## src/rtl/cpu_bus_pkg.sv

```systemverilog
// cpu_bus_pkg: shared state encoding, operand-size codes and default widths
// for the CPU-to-memory bus interface unit.
package cpu_bus_pkg;
   localparam int ADDR_W_DEF    = 32;
   localparam int BUS_W_DEF     = 8;
   localparam int MAX_BEATS_DEF = 4;
   localparam int DATA_W_DEF    = BUS_W_DEF * MAX_BEATS_DEF;
   localparam int TIMEOUT_DEF   = 255;

   localparam logic [1:0] SZ_8  = 2'd0;
   localparam logic [1:0] SZ_16 = 2'd1;
   localparam logic [1:0] SZ_24 = 2'd2;
   localparam logic [1:0] SZ_32 = 2'd3;

   typedef enum logic [1:0] {IDLE, STROBE, RELEASE, DONE} bus_state_e;
endpackage

```

## src/rtl/cpu_bus_lane_mux.sv

```systemverilog
// cpu_bus_lane_mux: picks the write byte lane for a beat and decodes which
// read lane captures the incoming beat.
module cpu_bus_lane_mux #(
   parameter int BUS_W     = 8,
   parameter int MAX_BEATS = 4,
   parameter int SW        = $clog2(MAX_BEATS)
) (
   input  logic [MAX_BEATS*BUS_W-1:0] wdata_i,
   input  logic [SW-1:0]              wsel_i,
   input  logic [SW-1:0]              rsel_i,
   input  logic                       rd_en_i,
   output logic [BUS_W-1:0]           lane_o,
   output logic [MAX_BEATS-1:0]       lane_we_o
);
   assign lane_o    = wdata_i[wsel_i*BUS_W +: BUS_W];
   assign lane_we_o = rd_en_i ? MAX_BEATS'(1) << rsel_i : '0;
endmodule

```

## src/rtl/cpu_bus_master.sv

```systemverilog
// cpu_bus_master: splits a CPU request into 1..MAX_BEATS strobe/ready bus
// handshakes, assembling read data little-endian and aborting on timeout.
import cpu_bus_pkg::*;
module cpu_bus_master #(
   parameter int ADDR_W    = ADDR_W_DEF,
   parameter int DATA_W    = DATA_W_DEF,
   parameter int BUS_W     = BUS_W_DEF,
   parameter int MAX_BEATS = MAX_BEATS_DEF,
   parameter int TIMEOUT   = TIMEOUT_DEF
) (
   input  logic                         i_clk,
   input  logic                         i_rst,
   input  logic                         i_req,
   input  logic                         i_we,
   input  logic [ADDR_W-1:0]            i_addr,
   input  logic [DATA_W-1:0]            i_wdata,
   input  logic [$clog2(MAX_BEATS)-1:0] i_size,
   output logic                         o_busy,
   output logic                         o_done,
   output logic                         o_err,
   output logic [DATA_W-1:0]            o_rdata,
   output logic                         o_bus_clk,
   output logic                         o_bus_we,
   output logic [ADDR_W-1:0]            o_bus_addr,
   output logic [BUS_W-1:0]             o_bus_data,
   input  logic [BUS_W-1:0]             i_bus_data,
   input  logic                         i_bus_data_ready
);
   localparam int SW = $clog2(MAX_BEATS);
   localparam int TW = $clog2(TIMEOUT + 2);

   bus_state_e           state_q;
   logic                 start_q, we_q, busy_q, done_q, err_q, bclk_q, bwe_q;
   logic [SW-1:0]        beat_q, beat_d, size_q, wsel;
   logic [TW-1:0]        tmo_q, tmo_d;
   logic [ADDR_W-1:0]    addr_q, addr_d;
   logic [DATA_W-1:0]    wdata_q, rdata_q;
   logic [BUS_W-1:0]     bdata_q, lane;
   logic [MAX_BEATS-1:0] lane_we;

   assign beat_d = beat_q + SW'(1);
   assign addr_d = addr_q + ADDR_W'(1);
   assign tmo_d  = tmo_q + TW'(1);
   // Leaving RELEASE presents the next beat's lane; otherwise the current one.
   assign wsel   = state_q == RELEASE ? beat_d : beat_q;

   cpu_bus_lane_mux #(.BUS_W(BUS_W), .MAX_BEATS(MAX_BEATS)) u_lane (
      .wdata_i   (wdata_q),
      .wsel_i    (wsel),
      .rsel_i    (beat_q),
      .rd_en_i   (state_q == STROBE && i_bus_data_ready && !we_q),
      .lane_o    (lane),
      .lane_we_o (lane_we)
   );

   always_ff @(posedge i_clk or posedge i_rst) begin
      if (i_rst) begin
         state_q <= IDLE;
         {start_q, we_q, busy_q, done_q, err_q, bclk_q, bwe_q} <= '0;
         beat_q  <= '0;
         size_q  <= '0;
         tmo_q   <= '0;
         addr_q  <= '0;
         wdata_q <= '0;
         rdata_q <= '0;
         bdata_q <= '0;
      end else begin
         done_q <= 1'b0;
         err_q  <= 1'b0;
         case (state_q)
            IDLE:
               if (start_q) begin
                  start_q <= 1'b0;
                  bclk_q  <= 1'b1;
                  bwe_q   <= we_q;
                  bdata_q <= lane;
                  state_q <= STROBE;
               end else if (i_req) begin
                  start_q <= 1'b1;
                  busy_q  <= 1'b1;
                  we_q    <= i_we;
                  addr_q  <= i_addr;
                  wdata_q <= i_wdata;
                  size_q  <= i_size;
                  rdata_q <= '0;
                  beat_q  <= '0;
                  tmo_q   <= '0;
               end
            STROBE:
               if (i_bus_data_ready) begin
                  for (int k = 0; k < MAX_BEATS; k++)
                     if (lane_we[k]) rdata_q[k*BUS_W +: BUS_W] <= i_bus_data;
                  bclk_q  <= 1'b0;
                  bwe_q   <= 1'b0;
                  state_q <= RELEASE;
               end else begin
                  tmo_q <= tmo_d;
                  if (TIMEOUT != 0 && tmo_d == TW'(TIMEOUT)) begin
                     bclk_q  <= 1'b0;
                     bwe_q   <= 1'b0;
                     busy_q  <= 1'b0;
                     done_q  <= 1'b1;
                     err_q   <= 1'b1;
                     state_q <= DONE;
                  end
               end
            RELEASE:
               if (!i_bus_data_ready) begin
                  if (beat_q == size_q) begin
                     busy_q  <= 1'b0;
                     done_q  <= 1'b1;
                     state_q <= DONE;
                  end else begin
                     beat_q  <= beat_d;
                     addr_q  <= addr_d;
                     bclk_q  <= 1'b1;
                     bwe_q   <= we_q;
                     bdata_q <= lane;
                     tmo_q   <= '0;
                     state_q <= STROBE;
                  end
               end
            default: state_q <= IDLE;
         endcase
      end
   end

   assign o_busy     = busy_q;
   assign o_done     = done_q;
   assign o_err      = err_q;
   assign o_rdata    = rdata_q;
   assign o_bus_clk  = bclk_q;
   assign o_bus_we   = bwe_q;
   assign o_bus_addr = addr_q;
   assign o_bus_data = bdata_q;
endmodule

```

## config.mk

```make
export PLATFORM = asap7
export DESIGN_NAME = cpu_bus_master
export DESIGN_NICKNAME = d
export VERILOG_FILES = /design/src/rtl/cpu_bus_pkg.sv /design/src/rtl/cpu_bus_lane_mux.sv /design/src/rtl/cpu_bus_master.sv
export SDC_FILE = /design/constraint.sdc
export NUM_CORES = 1
export LEC_CHECK = 0
export ABC_AREA = 1
export BUFFER_PORTS_ARGS = -buffer_cell BUFx4_ASAP7_75t_R
export CAP_MARGIN = 20
export CORE_MARGIN = 2.5
export CORE_UTILIZATION = 35
export CORNER = BC
export DETAILED_ROUTE_END_ITERATION = 7
export GPL_ROUTABILITY_DRIVEN = 0
export PLACE_DENSITY = 0.67
export REMOVE_ABC_BUFFERS = 1
export SETUP_SLACK_MARGIN = 40.0
export SLEW_MARGIN = 40
export SYNTH_ARGS = -nofsm -noshare
export SYNTH_HDL_FRONTEND = slang
export SYNTH_HIERARCHICAL = 1
export SYNTH_MINIMUM_KEEP_SIZE = 0
export SYNTH_SLANG_ARGS = --single-unit
export TNS_END_PERCENT = 1
```

## constraint.sdc

```tcl
# times in ps, capacitances in fF
create_clock -name i_clk -period 310 [get_ports i_clk]
set_input_delay 0 -clock i_clk [delete_from_list [all_inputs] [get_ports i_clk]]
set_output_delay 0 -clock i_clk [all_outputs]
set_load 5 [all_outputs]
```

==> impl_metrics.toml <==
[min_path]
min-delay-start = "i_wdata[5]"
hold_class = "primary input to flop"
holdPathStages = 6
hold_end = "wdata_q[5]$_DFFE_PP0P_"

[critical_path]
r2r-end = "o_bus_addr[4]$_DFFE_PP0P_"
cp_cell_sequence = "XNOR2x2 -> NAND2x1 -> NAND2x1 -> AOI21x1 -> BUFx24 -> AOI21x1 -> AO21x1 -> BUFx2"
worstPathArrival_ps = 325
worst-path-stages = 8
cpPeakStageDelay_ps = 54
reg2regPathDepth = 8
rr_startpoint = "beat_q[0]$_DFFE_PP0P_"
cp-startpoint = "beat_q[0]$_DFFE_PP0P_"
worstPathMaxFanout = 42
critPathLaunchType = "flop"
cpMaxStageDelayCell = "DFFASRHQNx1"
crit_buf_inv = 2
end_kind = "flop"
required_ps = 369
crit_type = "flop to flop"
cp_top_family = "compound AO/OA/AOI/OAI gates"
r2r_slack_ps = 44

[global_route]
grt_pass1_vias = 8793
globalRouteOverflowTotal = 0
grt_pass1_wl_mm = 4.548
top_usage_layer = "M2"
grt_max_degree = 73
grtUsagem4 = 0.02509
grtUsagem3 = 0.1264
grt_use_total = 0.06506
gr-usage-m2 = 0.1477

[logic_synthesis]
yosys_warnings = 33
synth_common_cells = "166 x INVx1, 135 x NOR2x1, 133 x NAND2x1"
synth_area_um2 = 116.7
synth_area_leaders = "DFFASRHQNx1 41%, NOR2x1 10%, NAND2x1 10%, OAI21x1 6.7%, INVx1 6.2%"
async_flop_share = 1.000
synth_top_flop_cell = "DFFASRHQNx1"
synth.most_common_cell = "INVx1"
syn_inst = 912
netlist.area_leader.share = 0.4092
ys_seq_area_frac = 0.4092
syn_area_per_cell_um2 = 0.1280
synth_cell_types = 29
synth_top_cell_by_area = "DFFASRHQNx1"
synth-seq-cells = 126

[timing]
min_period_ps = 266.4
finalCritPeriodShare = 0.8595
max_freq_mhz = 3753
slew-limit-headroom = 0.4204
max_slew.worst_pin.slew_ps = 185.5
finalSetupViolCount = 0
hold-worst-slack_ps = 1.246
drv_slew = 0
rsz0062_at_grt = "no"
fin_skew_ps = 5.907
hold_viol_final = 0

[power]
peakVddDrop_v = 0.008211
power_uw = 4998
power_density_nw_per_um2 = 29910
leakagePower_uw = 0.08487

[detailed_routing]
via_per_inst = 5.934
vias = 9731
drtIter0Drc = 177
wirelength_mm = 2.986
ant_nets = 0
first_pass_iters = 3
m2Wirelength_mm = 1.152
dr_wl_m3_mm = 1.412
wire_per_inst_um = 1.821
wl_m4_um = 312
drc = 0

[cells_and_area]
multiInputGateArea_um2 = 56.96
nNetsFinal = 1574
area_growth_pct = 43.18
drive_gt1_frac = 0.3926
regArea_um2 = 47.76
diodes = 0
final_core_util = 0.5154
stdcell_count = 1640
design_area_um2 = 167.1
fillers = 1656

[floorplan]
rows = 66
die_y_um = 23.26
start_util = 0.3599
die_w_um = 23.26
pin_count = 156
core_area_um2 = 324.3
dieArea_um2 = 541.1

[cts]
cts.sinks = 126
cts.clk_slew.worst_paths_ps = 13
clock_path_buffers = 2
root_buffer = "BUFx4"
clock_latency_ps = 64
htree_num_levels = 4
cts_buffers = 17
cts_tree = "built"

[placed_design]
dpl_cell_area_um2 = 138.8
place_inst = 1293
port_buffers = 155
hpwl_mm = 2.055

[flow_run]
max_cap_viol_count = 0

[run_status]
status = "completed"
-- how the worst max path moves through the flow --
stage	end	slack (ps)
global placement	o_bus_addr[0]$_DFFE_PP0P_	32
floorplan	o_bus_addr[0]$_DFFE_PP0P_	-180
CTS	tmo_q[3]$_DFFE_PP0P_	43
finish	o_bus_addr[4]$_DFFE_PP0P_	44
detailed placement	o_bus_addr[14]$_DFFE_PP0P_	27
global route	o_bus_addr[4]$_DFFE_PP0P_	40
-- cell type report --
cell class | count | share of cell area
Clock inverter | 13 | 0.008636
Tie cell | 126 | 0.03298
Inverter | 170 | 0.04519
Clock buffer | 19 | 0.02259
Timing Repair Buffer | 479 | 0.2409
Sequential cell | 126 | 0.2858
Tap cell | 132 | 0.02303
Multi-Input combinational cell | 575 | 0.3408
-- worst register-to-register path: stages (launching register included) --
cell	delay [ps]
DFFASRHQNx1	54
XNOR2x2	30
NAND2x1	17
NAND2x1	17
AOI21x1	25
BUFx24	28
AOI21x1	61
AO21x1	19
BUFx2	14
-- through the flow --
step / TNS (ps) / worst slack (ps)
after global placement: 0 / 31.92
after global routing: 0 / 39.92
after CTS: 0 / 42.87
after detailed placement: 0 / 27.27
final: 0 / 43.55
after floorplan: -6128 / -179.9
-- cells by family after synthesis --
group                     count (synthesis)  share of synthesized area
and+or+nand+nor                         326                     0.2541
AOI/OAI and AO/OA                       239                     0.2202
buffers and inverters                   210                     0.1024
DFF                                     126                     0.4092
xor gates and xnor gates                 10                    0.01374
other                                     1                  0.0003747
-- cell usage in the layout, fill, tap and decap left out, drive strengths merged --
cell,synthesis,final
AND2,5,5
OAI22,8,8
XOR2,8,8
BUF,40,498
AOI21,49,49
AO31,3,3
AO21,87,87
NAND2,137,137
NAND3,6,6
OR2,16,16
CKINVDC,0,1
AO22,1,1
TIEHI,1,126
OAI21,67,67
DFFASRHQN,126,126
NOR2,141,141
OA21,24,24
INV,170,182
AND3,21,21
XNOR2,2,2
-- registers in the layout, indices dropped and copies added, names as in the netlist --
signal / cells
size_q: 2
tmo_q: 9
o_bus_clk: 1
o_err: 1
o_rdata: 32
o_bus_addr: 32
we_q: 1
o_bus_we: 1
wdata_q: 32
state_q: 2
o_bus_data: 8
o_busy: 1
start_q: 1
o_done: 1
beat_q: 2
-- report_power, final --
| part | total [uW] | switching, uW | internal [uW] | leakage, uW |
|---|---|---|---|---|
| registers | 1260 | 286 | 977 | 0.0141 |
| clock network | 664 | 295 | 369 | 0.00454 |
| logic | 3070 | 1710 | 1360 | 0.0662 |
-- timing repair --
action / in CTS / in global routing
setup buffers: 1 / 7
setup endpoints to repair: 35 / 31
pin swaps: 0 / 2
endpoints found under the hold margin: 170 / 38
hold buffers: 267 / 40
resized for setup: 1 / 0
-- metal layers --
| layer | share of wire | vias to the layer above |
|---|---|---|
| M1 | - | 3854 |
| M2 | 0.39 | 5297 |
| M3 | 0.47 | 497 |
| M4 | 0.10 | 81 |
| M5 | 0.036 | 2 |
| M6 | 0 | 0 |
| M7 | 0 | - |
Power figures use the tool's default switching activity.
